## config.mk

```make
export PLATFORM = asap7
export DESIGN_NAME = imm_extend_pipe
export DESIGN_NICKNAME = d
export VERILOG_FILES = /design/src/rtl/imm_ext_pkg.sv /design/src/rtl/imm_extend_core.sv /design/src/rtl/imm_extend_pipe.sv
export SDC_FILE = /design/constraint.sdc
export NUM_CORES = 1
export LEC_CHECK = 0
export CORE_MARGIN = 3
export CORE_UTILIZATION = 64
export CORNER = WC
export CTS_CLUSTER_DIAMETER = 50
export DETAILED_ROUTE_END_ITERATION = 12
export DONT_BUFFER_PORTS = 1
export PLACE_DENSITY_LB_ADDON = 0.12
export SLEW_MARGIN = 10
export SYNTH_ARGS = -nofsm -noshare
export SYNTH_HDL_FRONTEND = slang
export SYNTH_HIERARCHICAL = 1
export SYNTH_MINIMUM_KEEP_SIZE = 0
export SYNTH_SLANG_ARGS = --single-unit
```

## constraint.sdc

```tcl
# times in ps, capacitances in fF
create_clock -name Clk -period 490 [get_ports Clk]
set_input_delay 98 -clock Clk [delete_from_list [all_inputs] [get_ports Clk]]
set_output_delay 98 -clock Clk [all_outputs]
set_load 1 [all_outputs]
```

## src/rtl/imm_ext_pkg.sv

```systemverilog
// Shared definitions for the immediate-extension pipeline stage:
// extension mode encodings and skid-buffer state encoding.
package imm_ext_pkg;

  localparam logic [1:0] IMM_SEXT   = 2'b00;
  localparam logic [1:0] IMM_ZEXT   = 2'b01;
  localparam logic [1:0] IMM_UPPER  = 2'b10;
  localparam logic [1:0] IMM_BRANCH = 2'b11;

  typedef enum logic [1:0] {
    ST_EMPTY = 2'b00,
    ST_ONE   = 2'b01,
    ST_FULL  = 2'b10
  } skid_state_e;

endpackage

```

## src/rtl/imm_extend_core.sv

```systemverilog
// Combinational immediate extender: maps a raw IN_WIDTH immediate and a
// 2-bit mode onto an OUT_WIDTH value (sign, zero, upper, branch offset).
module imm_extend_core
  import imm_ext_pkg::*;
#(
  parameter int IN_WIDTH  = 16,
  parameter int OUT_WIDTH = 32
) (
  input  logic [IN_WIDTH-1:0]  imm,
  input  logic [1:0]           mode,
  output logic [OUT_WIDTH-1:0] ext
);

  localparam int EXT_W = OUT_WIDTH - IN_WIDTH;

  logic [OUT_WIDTH-1:0] sext_s;

  assign sext_s = {{EXT_W{imm[IN_WIDTH-1]}}, imm};

  // Select the extension flavour; branch offsets are word-aligned sign extensions.
  always_comb begin
    ext = '0;
    case (mode)
      IMM_SEXT:   ext = sext_s;
      IMM_ZEXT:   ext = {{EXT_W{1'b0}}, imm};
      IMM_UPPER:  ext = {imm, {EXT_W{1'b0}}};
      IMM_BRANCH: ext = {sext_s[OUT_WIDTH-3:0], 2'b00};
      default:    ext = sext_s;
    endcase
  end

endmodule

```

## src/rtl/imm_extend_pipe.sv

```systemverilog
// Registered immediate-extension stage with a valid/ready handshake through a
// main output register plus one skid register, and a synchronous flush.
module imm_extend_pipe
  import imm_ext_pkg::*;
#(
  parameter int IN_WIDTH  = 16,
  parameter int OUT_WIDTH = 32,
  parameter int TAG_WIDTH = 5
) (
  input  logic                 Clk,
  input  logic                 Reset_n,
  input  logic                 Flush,
  input  logic                 In_Valid,
  output logic                 In_Ready,
  input  logic [IN_WIDTH-1:0]  In_Imm,
  input  logic [1:0]           In_Mode,
  input  logic [TAG_WIDTH-1:0] In_Tag,
  output logic                 Out_Valid,
  input  logic                 Out_Ready,
  output logic [OUT_WIDTH-1:0] Out_Imm,
  output logic [TAG_WIDTH-1:0] Out_Tag
);

  if (OUT_WIDTH < IN_WIDTH + 2) begin : g_width_chk
    $fatal(1, "imm_extend_pipe: OUT_WIDTH must be >= IN_WIDTH+2");
  end

  skid_state_e          state_r, next_state_s;
  logic                 in_ready_r, out_valid_r;
  logic [OUT_WIDTH-1:0] main_imm_r, skid_imm_r, ext_s;
  logic [TAG_WIDTH-1:0] main_tag_r, skid_tag_r;
  logic                 in_xfer_s, out_xfer_s;
  logic                 load_main_s, load_skid_s, main_from_skid_s;

  imm_extend_core #(
    .IN_WIDTH  (IN_WIDTH),
    .OUT_WIDTH (OUT_WIDTH)
  ) u_core (
    .imm  (In_Imm),
    .mode (In_Mode),
    .ext  (ext_s)
  );

  assign in_xfer_s  = In_Valid && in_ready_r;
  assign out_xfer_s = out_valid_r && Out_Ready;

  // Next-state and storage-load decisions; flush overrides every transfer.
  always_comb begin
    next_state_s     = state_r;
    load_main_s      = 1'b0;
    load_skid_s      = 1'b0;
    main_from_skid_s = 1'b0;
    if (Flush) begin
      next_state_s = ST_EMPTY;
    end else begin
      case (state_r)
        ST_EMPTY: begin
          if (in_xfer_s) begin
            load_main_s  = 1'b1;
            next_state_s = ST_ONE;
          end else begin
            next_state_s = ST_EMPTY;
          end
        end
        ST_ONE: begin
          if (in_xfer_s && out_xfer_s) begin
            load_main_s  = 1'b1;
            next_state_s = ST_ONE;
          end else if (out_xfer_s) begin
            next_state_s = ST_EMPTY;
          end else if (in_xfer_s) begin
            load_skid_s  = 1'b1;
            next_state_s = ST_FULL;
          end else begin
            next_state_s = ST_ONE;
          end
        end
        ST_FULL: begin
          if (out_xfer_s) begin
            load_main_s      = 1'b1;
            main_from_skid_s = 1'b1;
            next_state_s     = ST_ONE;
          end else begin
            next_state_s = ST_FULL;
          end
        end
        default: next_state_s = ST_EMPTY;
      endcase
    end
  end

  // State, handshake flags and data storage; flags are precomputed from next state.
  always_ff @(posedge Clk or negedge Reset_n) begin
    if (!Reset_n) begin
      state_r     <= ST_EMPTY;
      in_ready_r  <= 1'b1;
      out_valid_r <= 1'b0;
      main_imm_r  <= '0;
      main_tag_r  <= '0;
      skid_imm_r  <= '0;
      skid_tag_r  <= '0;
    end else begin
      state_r     <= next_state_s;
      in_ready_r  <= (next_state_s != ST_FULL);
      out_valid_r <= (next_state_s != ST_EMPTY);
      if (load_main_s) begin
        main_imm_r <= main_from_skid_s ? skid_imm_r : ext_s;
        main_tag_r <= main_from_skid_s ? skid_tag_r : In_Tag;
      end
      if (load_skid_s) begin
        skid_imm_r <= ext_s;
        skid_tag_r <= In_Tag;
      end
    end
  end

  assign In_Ready  = in_ready_r;
  assign Out_Valid = out_valid_r;
  assign Out_Imm   = main_imm_r;
  assign Out_Tag   = main_tag_r;

endmodule

```

==> results_dict.tcl, run 1 <==
set metrics [dict create \
    drc 0 \
    rows 38 \
    tightest_slew_ps 174 \
    drive_gt1_share_pct 34.3 \
    arrival_ps 490 \
    path_max_fanout 38 \
    crit_path_end_kind "register" \
    clockBufferDepth 2 \
    hold_violations 0 \
    outcome "finished clean" \
    routabilityCongestion 0.602 \
    cp-start-kind "register" \
    slowest_delay_ps 129 \
    p_per_area_mw_per_mm2 6790 \
    htreeDepth 3 \
    cts_sinks 78 \
    synthTopCellsByArea "DFFASRHQNx1 (41%), OA31x2 (11%), OA21x2 (11%), OR4x1 (5.3%), INVx1 (4.6%)" \
    die_w_um 16.7 \
    yosys_register_bits 78 \
    synth_cell_types 33 \
    worstSetupPathType "register to register" \
    ios 67 \
    yosysTopAreaCellShare_pct 40.6 \
    cap_violations 0 \
    synth.cell_area_um2 72.9 \
    vias 4816 \
    finalSetupTns_ps 0 \
    grt_pass1_vias 4386 \
    netlist_instances 499 \
    cts_root_buf "BUFx4" \
    cts.clk_slew.worst_paths_ps 35 \
    path_cells "INVx2 -> AND5x2 -> BUFx6f -> OA31x2" \
    drtIter0Drc 174 \
    worstPathRequired_ps 551 \
    rsz0062_at_grt "no" \
    ir_drop_mv 4.00 \
    initial_core_util_pct 66.8 \
    synth_largest_area_cell "DFFASRHQNx1" \
    hold_ws_ps 21.1 \
    fmax_mhz 2330 \
    power_mw 0.521 \
    grt_pass1_wl_um 2360 \
    fin_util_pct 70.2 \
    cts_buffers 9 \
    nets 586 \
    cts_tree "built" \
    skew_ps 7.03 \
    period_needed_ps 429 \
    cts_setup_buffers 0 \
    hpwlAfterDp_um 1130 \
    dieArea_um2 278 \
    relSlewSlack_pct 45.5 \
    grt_max_degree 79 \
    final-setup-viol-count 0 \
    clkLatencyLatePin_ps 91 \
    dr.pass1.iters 4 \
    grt_overflow_total 0 \
    cts_hold_buf 1 \
    vias_per_cell 7.57 \
    final_antenna_net_count 0 \
    syn_to_final_growth_pct 5.18 \
    port_buffers 0 \
    timing.final.crit_share_pct 87.5 \
    maxSlewViolCount 0 \
    yosysSeqAreaShare_pct 40.6 \
    hold_class "primary input to asynchronous set/reset pin" \
    critPathSlowestCell "DFFASRHQNx1" \
    p_leak_nw 680 \
    fp.dieH_um 16.7 \
    coreArea_um2 109 \
    postRouteWirelength_um 1560 \
    grt_usage_pct 6.53 \
    antennaDiodeCount 0 \
    avgSynthCellArea_um2 0.146 \
    yosysWarnings 33 \
    routedWlPerCell_um 2.45 \
]
[cells in the final DEF (no fill, tap or decap)]
| master | n |
|---|---|
| AND2x2 | 6 |
| AND2x4 | 1 |
| AND3x1 | 29 |
| AND3x4 | 8 |
| AND4x2 | 2 |
| AND5x2 | 2 |
| AO21x1 | 21 |
| AO21x2 | 12 |
| AO221x1 | 2 |
| AO22x1 | 4 |
| AO22x2 | 10 |
| AO31x2 | 1 |
| BUFx10 | 1 |
| BUFx2 | 10 |
| BUFx3 | 3 |
| BUFx4 | 9 |
| BUFx6f | 4 |
| BUFx8 | 2 |
| DFFASRHQNx1 | 78 |
| INVx1 | 76 |
| INVx2 | 4 |
| INVx3 | 2 |
| INVx4 | 1 |
| INVx5 | 1 |
| NAND2x1 | 38 |
| NOR2x1 | 3 |
| OA21x2 | 75 |
| OA31x2 | 36 |
| OR2x2 | 1 |
| OR3x1 | 1 |
| OR4x1 | 38 |
| OR5x2 | 1 |
| TIEHIx1 | 78 |
[registers in the layout, indices dropped and copies added (netlist names)]
| name | cells |
|---|---|
| Out_Imm | 32 |
| skid_imm_r | 32 |
| Out_Tag | 5 |
| skid_tag_r | 5 |
| state_r | 2 |
| In_Ready | 1 |
| Out_Valid | 1 |
[metrics by stage]
| stage | worst slack, ps | cell area [um^2] | instances |
|---|---|---|---|
| 2_1_floorplan | 125 | 76.3 | 576 |
| 3_3_place_gp | 82.4 | 75.0 | 622 |
| 3_5_place_dp | 78.1 | 75.0 | 622 |
| 4_1_cts | 74.2 | 76.7 | 636 |
| 5_1_grt | 57.3 | 76.7 | 636 |
| 6_report | 61.3 | 76.7 | 636 |
[final cells by class]
type	instances	area, um^2
multi-input combinational	291	34.5
fill	580	32.5
sequential	78	29.6
inverter	83	3.82
tie	78	3.41
tap	76	2.22
timing repair buffer	17	1.68
clock buffer	12	1.37
clock inverter	1	0.0729
[layer usage]
| layer | vias to the layer above | wire length (um) | GRT usage [%] | part of all wire, % |
|---|---|---|---|---|
| M1 | 1750 | - | - | - |
| M2 | 2643 | 490 | 12.5 | 31 |
| M3 | 362 | 735 | 12.8 | 47 |
| M4 | 59 | 213 | 3.20 | 14 |
| M5 | 2 | 117 | 3.53 | 7.5 |
| M6 | 0 | 0 | 0 | 0 |
| M7 | - | 0 | 0 | 0 |
[cells in the mapped netlist (all sizes together)]
| master | n |
|---|---|
| INV | 83 |
| DFFASRHQN | 78 |
| OA21 | 75 |
| BUF | 46 |
| NAND2 | 38 |
| OR4 | 38 |
| AND3 | 37 |
| OA31 | 36 |
| AO21 | 33 |
| AO22 | 14 |
| AND2 | 7 |
| NOR2 | 3 |
| AND4 | 2 |
| AND5 | 2 |
| AO221 | 2 |
| AO31 | 1 |
| OR2 | 1 |
| OR3 | 1 |
| OR5 | 1 |
| TIEHI | 1 |
[kinds of logic after synthesis]
kind of cell	count (synthesis)	share of synthesized area, %
and+or+nand+nor	130	18.4
other	1	0.0600
DFF	78	40.6
AOI/OAI and AO/OA	161	28.9
buffers and inverters	129	12.0
[worst max-delay path: cells and delay by family (launching register included)]
family | cells | cell delay [ps]
AND/OR/NAND/NOR | 1 | 79
AO/OA/AOI/OAI | 1 | 71
flip-flops | 1 | 129
buffers and inverters | 2 | 96
[path summary, 6_finish.rpt]
check | from | cells past startpoint | slack (ps) | to
max | state_r[1] | 4 | 61 | Out_Imm[12]
min | Reset_n | 1 | 21 | Out_Imm[23]
max reg2reg | state_r[1] | 4 | 61 | Out_Imm[12]
min reg2reg | skid_imm_r[7] | 2 | 107 | skid_imm_r[7]
max in group asynchronous | Reset_n | 1 | 363 | In_Ready
min in group Clk | Flush | 2 | 31 | Out_Valid
[power by group]
| part | internal, mW | switching [mW] | leakage (nW) |
|---|---|---|---|
| Combinational | 0.0966 | 0.0857 | 470 |
| Clock | 0.0401 | 0.0464 | 24.4 |
| Sequential | 0.219 | 0.0324 | 185 |
| Total | 0.355 | 0.164 | 680 |
(Power assumes the default switching activity.)
==> run 2: changes to the inputs <==
- CORE_UTILIZATION: 64 -> 45
==> run 2 against run 1 <==
  * Sequential share of layout area shrank 0.44 points
  * Total power grew 1.3%
  * Critical path depth unchanged
  * Final cell count grew 3.1%
  * Clock skew shrank 1.9 ps
  * Largest cell class unchanged
  * Largest power group unchanged
  * Global-route usage decreased by 0.77 points
  * First-iteration DRC count shrank 52%
==> results_dict.tcl, run 2 (synthesized netlist as in run 1, its figures left out) <==
set metrics [dict create \
    outcome "finished clean" \
    ios 67 \
    final_area_um2 77.5 \
    p_leak_nw 691 \
    dpl-instance-area_um2 75.7 \
    slowest_delay_ps 129 \
    cts_hold_buf 1 \
    coreArea_um2 158 \
    final-setup-viol-count 0 \
    arrival_ps 491 \
    routedWlPerCell_um 2.55 \
    switchingPower_mw 0.166 \
    fmax_mhz 2340 \
    die_w_um 18.7 \
    final_antenna_net_count 0 \
    grt_usage_pct 5.76 \
    dieArea_um2 351 \
    rsz0062_at_grt "no" \
    fin_util_pct 49.2 \
    timing.final.crit_share_pct 87.1 \
    cts_setup_buffers 0 \
    grt_max_degree 79 \
    routabilityCongestion 0.529 \
    power.internal_mw 0.361 \
    grt_overflow_total 0 \
    critPathSlowestCell "DFFASRHQNx1" \
    worstSetupPathType "register to register" \
    path_cells "INVx2 -> AND5x2 -> BUFx3 -> OA31x2" \
    postRouteWirelength_um 1670 \
    htreeDepth 3 \
    grt_pass1_vias 4345 \
    layout_common_cells "DFFASRHQNx1 (78), TIEHIx1 (78), INVx1 (76)" \
    path_max_fanout 14 \
    period_needed_ps 427 \
    switching_share_pct 31.4 \
    antennaDiodeCount 0 \
    cp-start-kind "register" \
    crit_buf_inv 2 \
    dr.pass1.iters 4 \
    grt_pass1_wl_um 2520 \
    cts_tree "built" \
    vias 4793 \
    crit_path_end_kind "register" \
    p_per_area_mw_per_mm2 6800 \
    cts.clk_slew.worst_paths_ps 35 \
    cpLargestDelayFamily "flip-flops" \
    hold_violations 0 \
    cap_violations 0 \
    initial_core_util_pct 46.2 \
    maxSlewViolCount 0 \
    port_buffers 0 \
    hpwlAfterDp_um 1170 \
    syn_to_final_growth_pct 6.38 \
    ir_drop_mv 1.56 \
    cts_root_buf "BUFx4" \
    power_mw 0.527 \
    finalSetupTns_ps 0 \
    rr_startpoint "state_r[1]" \
    relSlewSlack_pct 35.7 \
    cts_buffers 9 \
    skew_ps 5.17 \
    tightest_slew_ps 206 \
    power_frac_comb_pct 34.8 \
    nets 588 \
    clkLatencyLatePin_ps 93 \
    worstPathRequired_ps 555 \
    fp.dieH_um 18.7 \
    cts_sinks 78 \
    rows 46 \
    drtIter0Drc 84 \
    drc 0 \
    clkPwrFrac_pct 17.8 \
    seqPwrFrac_pct 47.4 \
    clockBufferDepth 2 \
    drive_gt1_share_pct 34.8 \
    hold_class "primary input to asynchronous set/reset pin" \
    vias_per_cell 7.31 \
    crit_start "state_r[1]" \
]
-- run 2: worst paths after layout --
check	endpoint	slack, ps	depth (start not counted)
setup / recovery	Out_Imm[9]	63	4
hold / removal	Out_Tag[4]	16	1
setup reg to reg	Out_Imm[9]	63	4
hold reg to reg	skid_imm_r[7]	108	2
max in group asynchronous	In_Ready	372	1
min in group Clk	Out_Valid	31	2
-- run 2: routing by layer --
metal | up-vias | GRT usage (%) | routed length [um]
M2 | 2721 | 11.6 | 588
M4 | 65 | 2.44 | 171
M3 | 251 | 10.8 | 764
M1 | 1756 | - | -
M7 | - | 0 | 0
M5 | 0 | 3.49 | 149
M6 | 0 | 0 | 0
-- run 2: stage by stage --
stage | hold slack (ps) | cells | setup slack, ps
floorplan | 55.2 | 576 | 125
global placement | 73.8 | 640 | 74.3
detailed placement | 74.4 | 640 | 67.9
CTS | 25.0 | 656 | 64.3
global route | 11.6 | 656 | 50.2
finish | 16.0 | 656 | 63.4
-- run 2: cell type report --
| type | count | area [um^2] |
|---|---|---|
| fill | 832 | 80.1 |
| tap | 92 | 2.68 |
| sequential | 78 | 29.6 |
| clock buffer | 15 | 1.62 |
| tie | 78 | 3.41 |
| inverter | 83 | 3.82 |
| timing repair buffer | 19 | 1.91 |
| multi-input combinational | 291 | 34.5 |
-- run 2: power groups by stage --
stage | Combinational (mW) | Sequential [mW] | Clock [mW]
4_1_cts | 0.186 | 0.250 | 0.0957
3_5_place_dp | 0.182 | 0.254 | 0
5_1_grt | 0.195 | 0.253 | 0.101
6_report | 0.184 | 0.250 | 0.0939
3_3_place_gp | 0.180 | 0.254 | 0
2_1_floorplan | 0.168 | 0.251 | 0
==> run 3: changes to the inputs <==
==> constraint.sdc (replaced) <==
# times in ps, capacitances in fF
create_clock -name Clk -period 490 [get_ports Clk]
set_input_delay 73.5 -clock Clk [delete_from_list [all_inputs] [get_ports Clk]]
set_output_delay 73.5 -clock Clk [all_outputs]
set_load 1 [all_outputs]
==> run 3 against run 2 <==
  * Worst setup slack worse by 1.0 ps
  * Final area up 0.19%
  * Count of clock-buffer cells in the layout unchanged
  * Hold slack worse by 8.4 ps
  * Largest power group unchanged
  * Global-route usage unchanged
  * First-iteration DRC count down 9.5%
  * Fmax down 0.24%
  * Highest routed layer unchanged
  * Utilization up 0.093 points
  * Critical path type unchanged
  * Critical endpoint unchanged
  * Non-clock buffer count up 2
==> results_dict.tcl, run 3 (synthesized netlist as in run 1, its figures left out) <==
set metrics [dict create \
    drive_gt1_share_pct 35.0 \
    layout_common_cells "DFFASRHQNx1 (78), TIEHIx1 (78), INVx1 (76)" \
    cts_setup_buffers 0 \
    ios 67 \
    postRouteWirelength_um 1680 \
    hold_class "primary input to register" \
    dr.pass1.iters 4 \
    coreArea_um2 158 \
    routabilityCongestion 0.529 \
    worstHoldStart "In_Tag[4]" \
    drc 0 \
    rr_endpoint "Out_Imm[9]" \
    switchingPower_mw 0.166 \
    hpwlAfterDp_um 1170 \
    cp-start-kind "register" \
    final-setup-viol-count 0 \
    worstSetupPathType "register to register" \
    period_needed_ps 428 \
    clkLatencyLatePin_ps 93 \
    finalSetupTns_ps 0 \
    fin_cells 658 \
    cap_violations 0 \
    cts_buffers 9 \
    timing.final.crit_share_pct 87.3 \
    switching_share_pct 31.5 \
    rr_startpoint "state_r[1]" \
    final_area_um2 77.7 \
    final_antenna_net_count 0 \
    rows 46 \
    arrival_ps 493 \
    worstPathRequired_ps 555 \
    clockBufferDepth 2 \
    grt_pass1_wl_um 2520 \
    fp.dieH_um 18.7 \
    clkPwrFrac_pct 17.8 \
    fillers 833 \
    path_max_fanout 14 \
    vias 4785 \
    seqPwrFrac_pct 47.3 \
    p_per_area_mw_per_mm2 6800 \
    grt_pass1_vias 4345 \
    cts_hold_buf 1 \
    critPathSlowestCell "DFFASRHQNx1" \
    nets 590 \
    p_leak_nw 693 \
    power_mw 0.528 \
    slowest_delay_ps 130 \
    path_cells "INVx2 -> AND5x2 -> BUFx3 -> OA31x2" \
    hold_depth 2 \
    htreeDepth 3 \
    rsz0062_at_grt "no" \
    grt_usage_pct 5.76 \
    cts_tree "built" \
    cts_root_buf "BUFx4" \
    crit_path_end_kind "register" \
    maxSlewViolCount 0 \
    r2r_slack_ps 62 \
    port_buffers 0 \
    drtIter0Drc 76 \
    ir_drop_mv 1.56 \
    outcome "finished clean" \
    min_to "Out_Tag[4]" \
    cts.clk_slew.worst_paths_ps 35 \
    grt_max_degree 79 \
    hold_violations 0 \
    fmax_mhz 2340 \
    skew_ps 5.06 \
    die_w_um 18.7 \
    cpLargestDelayFamily "flip-flops" \
    routedWlPerCell_um 2.55 \
    r2r_cells 4 \
    antennaDiodeCount 0 \
    vias_per_cell 7.27 \
    syn_to_final_growth_pct 6.58 \
    power_frac_comb_pct 34.8 \
    dpl-instance-area_um2 75.7 \
    dp.cells 640 \
    tightest_slew_ps 206 \
    grt_overflow_total 0 \
    initial_core_util_pct 46.2 \
    power.internal_mw 0.361 \
    dieArea_um2 351 \
    relSlewSlack_pct 35.7 \
    cts_sinks 78 \
    crit_buf_inv 2 \
]
run 3: cell count changes in the layout (fill, tap and decap cells not counted), sizes merged:
cell,before,now
BUF,34,36
run 3: cell type report:
type | count | area [um^2] | share of cell area (%)
Inverter | 83 | 3.82 | 4.92
Clock buffer | 15 | 1.62 | 2.08
Multi-Input combinational cell | 291 | 34.5 | 44.4
Tie cell | 78 | 3.41 | 4.39
Tap cell | 92 | 2.68 | 3.45
Timing Repair Buffer | 21 | 2.06 | 2.65
Sequential cell | 78 | 29.6 | 38.1
run 3: how the worst max path moves through the flow:
stage                          start     endpoint  slack [ps]  depth (start not counted)
after floorplan           state_r[0]  Out_Imm[25]         125                          6
after global placement    state_r[1]   Out_Imm[9]          74                          4
after detailed placement  state_r[1]   Out_Imm[9]          68                          4
after CTS                 state_r[1]   Out_Imm[9]          64                          4
after global routing      state_r[1]   Out_Imm[9]          50                          4
final                     state_r[1]   Out_Imm[9]          62                          4
run 3: per-layer routing:
layer	wire, um	global-route usage [%]
M2	594	11.6
M3	770	10.8
M4	165	2.44
M5	150	3.49
M6	0	0
M7	0	0
run 3: power groups by stage:
stage | clock [mW] | combinational [mW] | sequential, mW
2_1_floorplan | 0 | 0.168 | 0.251
3_3_place_gp | 0 | 0.180 | 0.254
3_5_place_dp | 0 | 0.182 | 0.254
4_1_cts | 0.0957 | 0.186 | 0.250
5_1_grt | 0.101 | 0.196 | 0.253
6_report | 0.0941 | 0.184 | 0.250
run 3: through the flow:
stage | setup slack (ps) | hold WS, ps | utilization (%)
after global placement | 74.3 | 49.3 | 48.1
after global routing | 50.2 | 0.0422 | 49.3
after detailed placement | 67.9 | 49.9 | 48.1
final | 62.3 | 7.65 | 49.3
after floorplan | 125 | 30.7 | -
after CTS | 64.3 | 0.457 | 49.2
